### config.mk
export PLATFORM = ihp-sg13g2
export DESIGN_NAME = m_control
export DESIGN_NICKNAME = d
export VERILOG_FILES = /design/src/rtl/m_control_pkg.sv /design/src/rtl/m_control_iter_counter.sv /design/src/rtl/m_control.sv
export SDC_FILE = /design/constraint.sdc
export NUM_CORES = 1
export LEC_CHECK = 0
export ABC_AREA = 1
export BUFFER_PORTS_ARGS = -buffer_cell sg13g2_buf_4
export CORE_AREA = 18 18 81 84
export CTS_CLUSTER_DIAMETER = 80
export DETAILED_ROUTE_END_ITERATION = 7
export DIE_AREA = 0 0 99 102
export PLACE_DENSITY_LB_ADDON = 0.15
export SYNTH_ARGS = -nofsm -noshare
export SYNTH_HDL_FRONTEND = slang
export SYNTH_SLANG_ARGS = --single-unit
### constraint.sdc
create_clock -name clk -period 1.55 [get_ports clk]
set_input_delay 0.0775 -clock clk [delete_from_list [all_inputs] [get_ports clk]]
set_output_delay 0.0775 -clock clk [all_outputs]
set_load 0.02 [all_outputs]
### src/rtl/m_control_pkg.sv
// Shared definitions for the M-extension unit: mux encodings/widths, funct3 codes, FSM states.
// Latency: n/a (constants and types only).
// Backpressure: n/a. Divide support is controlled by the M_DIV_EN macro in the users of this package.
package m_control_pkg;

    localparam int MUX_R_LENGTH = 3;
    localparam int MUX_D_LENGTH = 2;
    localparam int MUX_Z_LENGTH = 2;

    // Remainder register select
    localparam logic [MUX_R_LENGTH-1:0] MUX_R_KEEP       = 3'd0;
    localparam logic [MUX_R_LENGTH-1:0] MUX_R_A          = 3'd1;
    localparam logic [MUX_R_LENGTH-1:0] MUX_R_A_NEG      = 3'd2;
    localparam logic [MUX_R_LENGTH-1:0] MUX_R_SUB_KEEP   = 3'd3;
    localparam logic [MUX_R_LENGTH-1:0] MUX_R_MULT_LOWER = 3'd4;

    // Divisor register select
    localparam logic [MUX_D_LENGTH-1:0] MUX_D_KEEP  = 2'd0;
    localparam logic [MUX_D_LENGTH-1:0] MUX_D_B     = 2'd1;
    localparam logic [MUX_D_LENGTH-1:0] MUX_D_B_NEG = 2'd2;
    localparam logic [MUX_D_LENGTH-1:0] MUX_D_SHR   = 2'd3;

    // Quotient register select
    localparam logic [MUX_Z_LENGTH-1:0] MUX_Z_KEEP       = 2'd0;
    localparam logic [MUX_Z_LENGTH-1:0] MUX_Z_ZERO       = 2'd1;
    localparam logic [MUX_Z_LENGTH-1:0] MUX_Z_SHL_ADD    = 2'd2;
    localparam logic [MUX_Z_LENGTH-1:0] MUX_Z_MULT_UPPER = 2'd3;

    // RV32M funct3 codes
    localparam logic [2:0] F3_MUL    = 3'b000;
    localparam logic [2:0] F3_MULH   = 3'b001;
    localparam logic [2:0] F3_MULHSU = 3'b010;
    localparam logic [2:0] F3_MULHU  = 3'b011;
    localparam logic [2:0] F3_DIV    = 3'b100;
    localparam logic [2:0] F3_DIVU   = 3'b101;
    localparam logic [2:0] F3_REM    = 3'b110;
    localparam logic [2:0] F3_REMU   = 3'b111;

    typedef enum logic [2:0] {
        ST_IDLE = 3'd0,
        ST_MUL  = 3'd1,
        ST_LOAD = 3'd2,
        ST_ITER = 3'd3,
        ST_DONE = 3'd4
    } m_state_e;

    // DIV and REM are the signed divide ops; their funct3 LSB is 0
    function automatic logic f3_is_signed_div(input logic [2:0] f3);
        return f3[2] && !f3[0];
    endfunction

endpackage

### src/rtl/m_control_iter_counter.sv
// Divide iteration counter: parallel load, decrement to zero and hold, zero flag.
// Latency: load/decrement visible the cycle after the request; zero flag is combinational from the count.
// Backpressure: none; decrement requests at zero are ignored.
module m_iter_counter #(
    parameter int W = 5
) (
    input  logic         clk,
    input  logic         resetn,
    input  logic         load,
    input  logic         dec,
    input  logic [W-1:0] load_val,
    output logic         zero
);

    logic [W-1:0] cnt_q, cnt_d;

    // next count: load wins over decrement, saturate at zero
    always_comb begin
        cnt_d = cnt_q;
        if (load) begin
            cnt_d = load_val;
        end else if (dec && (cnt_q != '0)) begin
            cnt_d = cnt_q - W'(1);
        end
    end

    // count register
    always_ff @(posedge clk or negedge resetn) begin
        if (!resetn) begin
            cnt_q <= '0;
        end else begin
            cnt_q <= cnt_d;
        end
    end

    assign zero = (cnt_q == '0);

endmodule

### src/rtl/m_control.sv
// M-extension sequencer: drives R/D/Z mux selects for one-step multiply or restoring divide (macro M_DIV_EN).
// Latency: multiply 2 cycles start->done; divide ITER+2; without M_DIV_EN a divide op ends in 1 with illegal.
// Backpressure: ready only in IDLE; start seen while busy or in DONE is dropped, not queued.
module m_control
    import m_control_pkg::*;
#(
    parameter int ITER = 32
) (
    input  logic                    clk,
    input  logic                    resetn,
    input  logic                    start,
    input  logic [2:0]              funct3,
    input  logic                    rs1_sign,
    input  logic                    rs2_sign,
    input  logic                    rs2_zero,
    input  logic                    sub_neg,
    output logic [MUX_R_LENGTH-1:0] mux_R,
    output logic [MUX_D_LENGTH-1:0] mux_D,
    output logic [MUX_Z_LENGTH-1:0] mux_Z,
    output logic                    mult_signed_a,
    output logic                    mult_signed_b,
    output logic                    ready,
    output logic                    busy,
    output logic                    done,
    output logic                    res_sel,
    output logic                    res_neg,
    output logic                    illegal
);

    m_state_e   state_q, state_d;
    logic [2:0] op_q, op_d;

`ifdef M_DIV_EN
    localparam int CNT_W = $clog2(ITER);

    logic rs1_sign_q, rs1_sign_d;
    logic rs2_sign_q, rs2_sign_d;
    logic rs2_zero_q, rs2_zero_d;
    logic cnt_zero;
    logic div_signed;

    assign div_signed = f3_is_signed_div(op_q);

    m_iter_counter #(.W(CNT_W)) u_iter_counter (
        .clk      (clk),
        .resetn   (resetn),
        .load     (state_q == ST_LOAD),
        .dec      (state_q == ST_ITER),
        .load_val (CNT_W'(ITER - 1)),
        .zero     (cnt_zero)
    );
`else
    // divide datapath feedback and operand signs have no consumer in a multiply-only build
    logic unused_div;
    assign unused_div = ^{sub_neg, rs1_sign, rs2_sign, rs2_zero, ITER[0]};
`endif

    // state and captured-op registers
    always_ff @(posedge clk or negedge resetn) begin
        if (!resetn) begin
            state_q    <= ST_IDLE;
            op_q       <= '0;
`ifdef M_DIV_EN
            rs1_sign_q <= 1'b0;
            rs2_sign_q <= 1'b0;
            rs2_zero_q <= 1'b0;
`endif
        end else begin
            state_q    <= state_d;
            op_q       <= op_d;
`ifdef M_DIV_EN
            rs1_sign_q <= rs1_sign_d;
            rs2_sign_q <= rs2_sign_d;
            rs2_zero_q <= rs2_zero_d;
`endif
        end
    end

    // next state; op fields are captured only when a start is accepted in IDLE
    always_comb begin
        state_d    = state_q;
        op_d       = op_q;
`ifdef M_DIV_EN
        rs1_sign_d = rs1_sign_q;
        rs2_sign_d = rs2_sign_q;
        rs2_zero_d = rs2_zero_q;
`endif
        case (state_q)
            ST_IDLE: begin
                if (start) begin
                    op_d = funct3;
`ifdef M_DIV_EN
                    rs1_sign_d = rs1_sign;
                    rs2_sign_d = rs2_sign;
                    rs2_zero_d = rs2_zero;
                    state_d    = funct3[2] ? ST_LOAD : ST_MUL;
`else
                    state_d    = funct3[2] ? ST_DONE : ST_MUL;
`endif
                end
            end
            ST_MUL:  state_d = ST_DONE;
`ifdef M_DIV_EN
            ST_LOAD: state_d = ST_ITER;
            ST_ITER: state_d = cnt_zero ? ST_DONE : ST_ITER;
`endif
            ST_DONE: state_d = ST_IDLE;
            default: state_d = ST_IDLE;
        endcase
    end

    // Moore outputs decoded from state and the captured op
    always_comb begin
        mux_R         = MUX_R_KEEP;
        mux_D         = MUX_D_KEEP;
        mux_Z         = MUX_Z_KEEP;
        mult_signed_a = 1'b0;
        mult_signed_b = 1'b0;
        ready         = 1'b0;
        busy          = 1'b1;
        done          = 1'b0;
        illegal       = 1'b0;
        res_sel       = 1'b0;
        res_neg       = 1'b0;
        case (state_q)
            ST_IDLE: begin
                ready = 1'b1;
                busy  = 1'b0;
            end
            ST_MUL: begin
                mux_R         = MUX_R_MULT_LOWER;
                mux_Z         = MUX_Z_MULT_UPPER;
                mult_signed_a = (op_q == F3_MULH) || (op_q == F3_MULHSU);
                mult_signed_b = (op_q == F3_MULH);
            end
`ifdef M_DIV_EN
            ST_LOAD: begin
                mux_Z = MUX_Z_ZERO;
                mux_R = (div_signed && rs1_sign_q) ? MUX_R_A_NEG : MUX_R_A;
                mux_D = (div_signed && rs2_sign_q) ? MUX_D_B_NEG : MUX_D_B;
            end
            ST_ITER: begin
                mux_R = MUX_R_SUB_KEEP;
                mux_Z = MUX_Z_SHL_ADD;
                mux_D = MUX_D_SHR;
            end
`endif
            ST_DONE: begin
                done = 1'b1;
`ifndef M_DIV_EN
                illegal = op_q[2];
`endif
            end
            default: ;
        endcase
        // result steering holds from the first working state through DONE
        if (state_q != ST_IDLE) begin
            if (!op_q[2]) begin
                res_sel = (op_q != F3_MUL);
            end
`ifdef M_DIV_EN
            else begin
                res_sel = !op_q[1];
                // divide-by-zero quotient is already all-ones, so it must not be negated
                res_neg = op_q[1] ? (div_signed && rs1_sign_q)
                                  : (div_signed && (rs1_sign_q ^ rs2_sign_q) && !rs2_zero_q);
            end
`endif
        end
    end

endmodule

==> reports/qor.yml, run 1 <==
powerDensity_nw_per_um2: 493.2
initial_core_util_pct: 12.99
regArea_um2: 244.9
cts_tree: "done"
area.growth.synth_to_final_pct: 43.90
port_buffers: 15
nNetsFinal: 68
taps: 0
pwr-share-clk_pct: 19.8
crit_required_ns: 1.47
fin_tns_setup_ns: 0
synth-seq-area-share_pct: 47.04
cap_violations: 0
vias: 271
grt_usage_pct: 1.971
p_leak_nw: 206.4
path_max_fanout: 4
fin_skew_ns: 0.0001920
clock-sinks: 5
slew_viol_final: 0
cts-root-buf: "buf_2"
wire_per_inst_um: 22.95
fin_cells: 57
endpoint_kind: "output pin"
core_um2: 4010
route.metal4.wl_um: 5
clock_path_buffers: 2
die_y_um: 102
drive_above_1_share_pct: 36.84
fp-row-count: 17
fillCellCount: 306
layout_common_cells: "15 x buf_4, 11 x nand2_1, 5 x tielo, 5 x dfrbpq_1"
dieArea_um2: 10100
dp.cells: 53
gp_congestion: 0.4615
post-cts-setup-buffers: 0
drv_fanout: 0
drt-initial-drc-count: 16
synthCells: 41
syn-cell-area_um2: 520.7
p_int_mw: 0.2759
cts_buffers: 3
switching_share_pct: 25.29
yosys_warnings: 1
multi_input_area_um2: 194.1
combPwrFrac_pct: 24.1
avgViaCountPerCell: 4.754
totalWireLength_um: 1308
worstPathArrival_ns: 0.82
ios: 25
syn_avg_cell_area_um2: 12.70
antenna_found_initial: 0
worstSetupPathType: "reg -> out"
drc: 0
antennaDiodeCount: 0
antenna_left: 0
clk_latency_ns: 0.14
ys_types: 12
synth-seq-cells: 5
period_share_pct: 58.17
fmax_ghz: 1.109
setup_viol: 0
final_common_cell: "buf_4"
tightest_slew_ns: 0.1715
grt_pass1_vias: 306
drtPass1Iterations: 2
worstSetupStartpointType: "register"
maxSlewHeadroom_pct: 93.16
power_frac_seq_pct: 56.2
grt_setup_unrepaired: "no"
die_w_um: 99
min_period_ns: 0.9017
htreeDepth: 1
status: "completed"
finalHoldViolations: 0
p_switching_mw: 0.09346
grt_max_degree: 8
post_cts_resized: 0
grt_pass1_wl_um: 2001
metal2Wirelength_um: 551
reg2reg_slack_ns: 0.85
peakVddDrop_mv: 1.337
clkTransAtPathRegs_ns: 0.04
hold_class: "in -> reg"
dr_wl_metal3_um: 751
overflow: 0
hold_buffers: 0
-- Yosys cell counts --
cell type	count	share of area, %
nand2_1	11	15
buf_1	7	9.8
dfrbpq_1	5	47
nand3_1	4	7.0
nor2_1	4	5.6
inv_1	3	3.1
nor3_1	2	3.5
inv_2	1	1.4
nand2_2	1	2.1
nor2_2	1	2.1
o21ai_1	1	1.7
tielo	1	1.4
-- state kept, by name (all words and copies together), names as in the netlist --
signal and count:
op_q 3, state_q 2
-- path summary, 6_finish.rpt --
check                                      to  cells after the start       start
max in group asynchronous             op_q[1]                      1      resetn
min in group asynchronous             op_q[2]                      1      resetn
worst max register to register        op_q[2]                      4  state_q[0]
worst min register to register        op_q[2]                      2     op_q[2]
worst max-delay path            mult_signed_a                      6  state_q[2]
worst min-delay path               state_q[0]                      2   funct3[2]
-- cell families after synthesis --
kind of cell | Yosys count | synth area share, %
other | 1 | 1.394
AND/OR/NAND/NOR | 23 | 35.54
AO/OA/AOI/OAI | 1 | 1.742
buffers and inverters | 11 | 14.29
flip-flops | 5 | 47.04
-- metal layers --
metal   share of wire (%)  up-vias  global-route usage, %
Metal1                  -      150                      -
Metal2                 42      119                  3.949
Metal3                 57        2                  3.902
Metal4               0.38        0                      0
Metal5                  0        -                      0
-- cell type report --
type | instances | area share [%]
clock buffers | 3 | 3.632
tie cells | 5 | 4.843
multi-input cells | 24 | 25.91
repair buffers | 15 | 29.06
inverters | 4 | 3.148
clock inverters | 1 | 0.7264
flip-flops and latches | 5 | 32.69
-- power by group through the flow --
stage | logic (mW) | registers (mW) | clock network, mW
after global routing | 0.100 | 0.209 | 0.0852
after CTS | 0.0911 | 0.208 | 0.0761
after detailed placement | 0.0900 | 0.210 | 0
final | 0.0889 | 0.208 | 0.0732
after global placement | 0.0913 | 0.209 | 0
after floorplan | 0.0494 | 0.207 | 0
-- stage by stage --
stage	setup WS [ns]	cell area [um2]	utilization [%]	power (mW)	hold slack, ns
2_1_floorplan	0.8438	549.8	-	0.2564	0.1334
3_3_place_gp	0.8015	716.7	17.87	0.3006	0.2233
3_5_place_dp	0.8001	716.7	17.87	0.2997	0.2220
4_1_cts	0.6285	749.3	18.69	0.3747	0.06641
5_1_grt	0.5146	749.3	18.69	0.3939	0.06169
6_report	0.6483	749.3	18.69	0.3696	0.06856
-- worst max-delay path, cell delays in order (launching register included) --
cell,delay [ns]
dfrbpq_1,0.19
inv_2,0.05
nand2_1,0.09
inv_1,0.11
nand2_1,0.07
nor2_1,0.07
buf_4,0.11
No activity file was read; power rests on OpenSTA's default activity.
==> inputs of run 2 (changes only) <==
==> constraint.sdc (replaced) <==
create_clock -name clk -period 0.85 [get_ports clk]
set_input_delay 0.0425 -clock clk [delete_from_list [all_inputs] [get_ports clk]]
set_output_delay 0.0425 -clock clk [all_outputs]
set_load 0.02 [all_outputs]
==> run 2 against run 1 <==
  * Cell area is 1.9% higher
  * Wire length is 0.23% higher
  * Largest cell class unchanged
  * Count of clock-buffer cells in the layout stayed put
  * Largest power group unchanged
==> reports/qor.yml, run 2 (same netlist as run 1, synthesis figures left out) <==
clock-sinks: 5
maxSlewHeadroom_pct: 92.94
crit_required_ns: 0.81
metal2Wirelength_um: 564
cts_buffers: 3
gp_congestion: 0.4614
totalWireLength_um: 1311
grt_pass1_vias: 305
final_common_cell: "buf_4"
nNetsFinal: 69
fp-row-count: 17
overflow: 0
vias: 280
route.metal4.wl_um: 10
cts-root-buf: "buf_2"
wire_per_inst_um: 22.60
clk_latency_ns: 0.14
period_share_pct: 92.25
place_ws_ns: 0.1308
worstPathArrival_ns: 0.74
min_period_ns: 0.7842
p_leak_nw: 203.6
area.growth.synth_to_final_pct: 46.69
antenna_found_initial: 0
path_max_fanout: 4
htreeDepth: 1
hp-start: "funct3[2]"
min_path_cells: 2
clock_path_buffers: 2
fmax_ghz: 1.275
antennaDiodeCount: 0
finalPower_mw: 0.6766
cap_violations: 0
largest_register_ffs: 3
reg2reg_depth: 4
drive_above_1_share_pct: 41.38
status: "completed"
taps: 0
worstSetupStartpointType: "register"
powerDensity_nw_per_um2: 885.8
regMostFlops: "op_q"
hold_class: "in -> reg"
avgViaCountPerCell: 4.828
slew_viol_final: 0
port_buffers: 15
drt-initial-drc-count: 27
layout_common_cells: "15 x buf_4, 10 x nand2_1, 5 x tielo"
cts_tree: "done"
peakVddDrop_mv: 12.99
drc: 0
setup_ws_ns: 0.06584
reg2reg_from: "state_q[0]"
top_regs: "op_q: 3 flops, state_q: 2 flops"
critical_path.startpoint: "state_q[2]"
antenna_left: 0
worstSetupPathType: "reg -> out"
die_w_um: 99
clkTransAtPathRegs_ns: 0.04
endpoint_kind: "output pin"
core_um2: 4010
finalHoldViolations: 0
drtPass1Iterations: 2
dieArea_um2: 10100
place_hpwl_um: 1094
initial_core_util_pct: 12.99
fin_skew_ns: 0.0008661
drv_fanout: 0
die_y_um: 102
grt_max_degree: 8
ios: 25
grt_pass1_wl_um: 1972
dr_wl_metal3_um: 736
setup_viol: 0
grt_usage_pct: 1.982
tightest_slew_ns: 0.1769
run 2: worst paths after layout:
check                                end  slack (ns)
max in group asynchronous        op_q[1]        0.73
setup reg to reg                 op_q[2]        0.17
setup / recovery           mult_signed_a        0.07
hold reg to reg                  op_q[2]        0.29
min in group asynchronous        op_q[2]        0.09
hold / removal                state_q[0]        0.03
run 2: cell type report:
type	count	area, um2
Clock buffer	3	27.22
Clock inverter	1	5.443
Fill cell	311	3246
Inverter	4	25.40
Multi-Input combinational cell	24	197.8
Sequential cell	5	246.8
Tie cell	5	36.29
Timing Repair Buffer	16	225.0
run 2: per-layer routing:
layer   up-vias  track usage [%]  share of wire, %
Metal3        4            3.865                56
Metal2      125            4.043                43
Metal5        -                0                 0
Metal1      151                -                 -
Metal4        0                0              0.76
run 2: critical path, stage by stage, from the launching register on:
cell and delay [ns]:
dfrbpq_1 0.19, inv_2 0.06, nand2_2 0.07, inv_2 0.06
nand2_1 0.05, nor2_1 0.06, buf_4 0.11
run 2: repair_timing:
item,CTS,global route
endpoints found under the setup margin,1,2
gates resized for setup,1,2
setup buffers,0,1
hold buffers,0,0
run 2: power by group:
group	total [mW]	switching (mW)	internal (mW)
clock network	0.132	0.0595	0.0727
registers	0.379	0.0175	0.362
logic	0.165	0.0938	0.0713
run 2: metrics by stage:
stage / std cells / utilization (%) / hold WS [ns] / setup TNS, ns / instance area (um2)
floorplan: 45 / - / 0.09835 / 0 / 549.8
global placement: 53 / 17.87 / 0.1883 / 0 / 716.7
detailed placement: 53 / 17.87 / 0.1875 / 0 / 716.7
CTS: 57 / 18.73 / 0.03141 / 0 / 751.2
global route: 58 / 19.05 / 0.02660 / -0.004746 / 763.9
finish: 58 / 19.05 / 0.03394 / 0 / 763.9
==> inputs of run 3 (changes only) <==
--- a/config.mk
+++ b/config.mk
@@ -7,10 +7,10 @@
 export LEC_CHECK = 0
 export ABC_AREA = 1
 export BUFFER_PORTS_ARGS = -buffer_cell sg13g2_buf_4
-export CORE_AREA = 18 18 81 84
+export CORE_AREA = 17 17 80 83
 export CTS_CLUSTER_DIAMETER = 80
 export DETAILED_ROUTE_END_ITERATION = 7
-export DIE_AREA = 0 0 99 102
+export DIE_AREA = 0 0 97 100
 export PLACE_DENSITY_LB_ADDON = 0.15
 export SYNTH_ARGS = -nofsm -noshare
 export SYNTH_HDL_FRONTEND = slang
==> constraint.sdc (replaced) <==
create_clock -name clk -period 1 [get_ports clk]
set_input_delay 0.05 -clock clk [delete_from_list [all_inputs] [get_ports clk]]
set_output_delay 0.05 -clock clk [all_outputs]
set_load 0.02 [all_outputs]
==> run 3 against run 2 <==
  * First-iteration DRC count fell by 56%
  * Total power fell by 15%
  * Sequential cell count did not move
  * Count of clock-buffer cells in the layout did not move
  * Sequential power fell by 15%
  * Largest power group unchanged
  * Highest routed layer is now Metal3
==> reports/qor.yml, run 3 (same netlist as run 1, synthesis figures left out) <==
status: "completed"
clock-sinks: 5
grt_max_degree: 8
crit_required_ns: 0.95
grt_setup_unrepaired: "no"
reg2reg_to: "op_q[1]"
fp-row-count: 16
powerDensity_nw_per_um2: 766.8
fmax_ghz: 1.156
regMostFlops: "op_q"
crit_chain: "inv_2 -> nand2_1 -> inv_1 -> nand2_1 -> nor2_1 -> buf_4"
core_um2: 3774
overflow: 0
hold_class: "in -> reg"
cp_slowest_cell: "dfrbpq_1"
worstSetupStartpointType: "register"
die_w_um: 97
fin_worst_hold_slack_ns: 0.04015
clk_latency_ns: 0.14
area.growth.synth_to_final_pct: 43.90
drc: 0
cts_tree: "done"
endpoint_kind: "output pin"
post-cts-setup-buffers: 0
place_hpwl_um: 1129
drtPass1Iterations: 2
worstPathArrival_ns: 0.81
finalHoldViolations: 0
wire_per_inst_um: 23.33
reg2reg_slack_ns: 0.31
reg2reg_from: "state_q[0]"
grt_pass1_wl_um: 2095
cpMostUsedCell: "nand2_1"
grt_pass1_vias: 295
peakVddDrop_mv: 8.543
finalPower_mw: 0.5746
slowest_delay_ns: 0.19
fin_skew_ns: 0.001429
worstHoldEndpoint: "state_q[0]"
taps: 0
drive_above_1_share_pct: 36.84
p_leak_nw: 191.4
post_cts_resized: 0
antennaDiodeCount: 0
final_common_cell: "buf_4"
antenna_found_initial: 0
worstSetupPathType: "reg -> out"
path_max_fanout: 4
min_period_ns: 0.8648
fin_util_pct: 19.86
slew_viol_final: 0
cap_violations: 0
largest_register_ffs: 3
nNetsFinal: 68
antenna_left: 0
maxSlewHeadroom_pct: 92.69
reg2reg_depth: 4
drt-initial-drc-count: 12
dieArea_um2: 9700
totalWireLength_um: 1330
port_buffers: 15
crit_family: "buffers and inverters"
vias: 267
avgViaCountPerCell: 4.684
setup_viol: 0
initial_core_util_pct: 13.80
period_share_pct: 86.48
drv_fanout: 0
htreeDepth: 1
min_path_cells: 2
hold_buffers: 0
clock_path_buffers: 2
cts-root-buf: "buf_2"
top_regs: "op_q: 3 flops, state_q: 2 flops"
ios: 25
die_y_um: 100
clkTransAtPathRegs_ns: 0.04
hp-start: "funct3[2]"
grt_usage_pct: 2.296
worst-path-buf-inv: 3
cts_buffers: 3
fin_tns_setup_ns: 0
tightest_slew_ns: 0.1834
layout_common_cells: "15 x buf_4, 11 x nand2_1, 5 x tielo, 5 x dfrbpq_1"
gp_congestion: 0.4709
-- run 3: per-stage QoR --
| stage | area [um2] | instances | setup WS [ns] |
|---|---|---|---|
| 2_1_floorplan | 549.8 | 45 | 0.3213 |
| 3_3_place_gp | 716.7 | 53 | 0.2798 |
| 3_5_place_dp | 716.7 | 53 | 0.2796 |
| 4_1_cts | 749.3 | 57 | 0.1077 |
| 5_1_grt | 749.3 | 57 | 0.01489 |
| 6_report | 749.3 | 57 | 0.1352 |
-- run 3: area by class of cell --
class	instances	area, um2
clock buffer	3	27.22
clock inverter	1	5.443
fill	278	3025
timing repair buffer	15	217.7
inverter	4	23.59
tie	5	36.29
sequential	5	244.9
multi-input combinational	24	194.1
-- run 3: worst max-delay path by stage --
stage	start	end	slack, ns	cells after the start
global placement	state_q[2]	mult_signed_a	0.28	6
finish	state_q[2]	mult_signed_a	0.14	6
floorplan	state_q[2]	mult_signed_a	0.32	5
CTS	state_q[0]	mult_signed_a	0.11	5
detailed placement	state_q[0]	mult_signed_a	0.28	5
global route	state_q[2]	mult_signed_a	0.01	6
-- run 3: layer usage --
metal   vias to the layer above  track usage (%)  routed length, um
Metal1                      149                -                  -
Metal4                        0                0                  0
Metal5                        -                0                  0
Metal3                        0            4.102                801
Metal2                      118            5.221                528
-- run 3: report_power, final --
group / internal (mW) / switching, mW
registers: 0.307 / 0.0150
logic: 0.0593 / 0.0789
clock network: 0.0618 / 0.0528
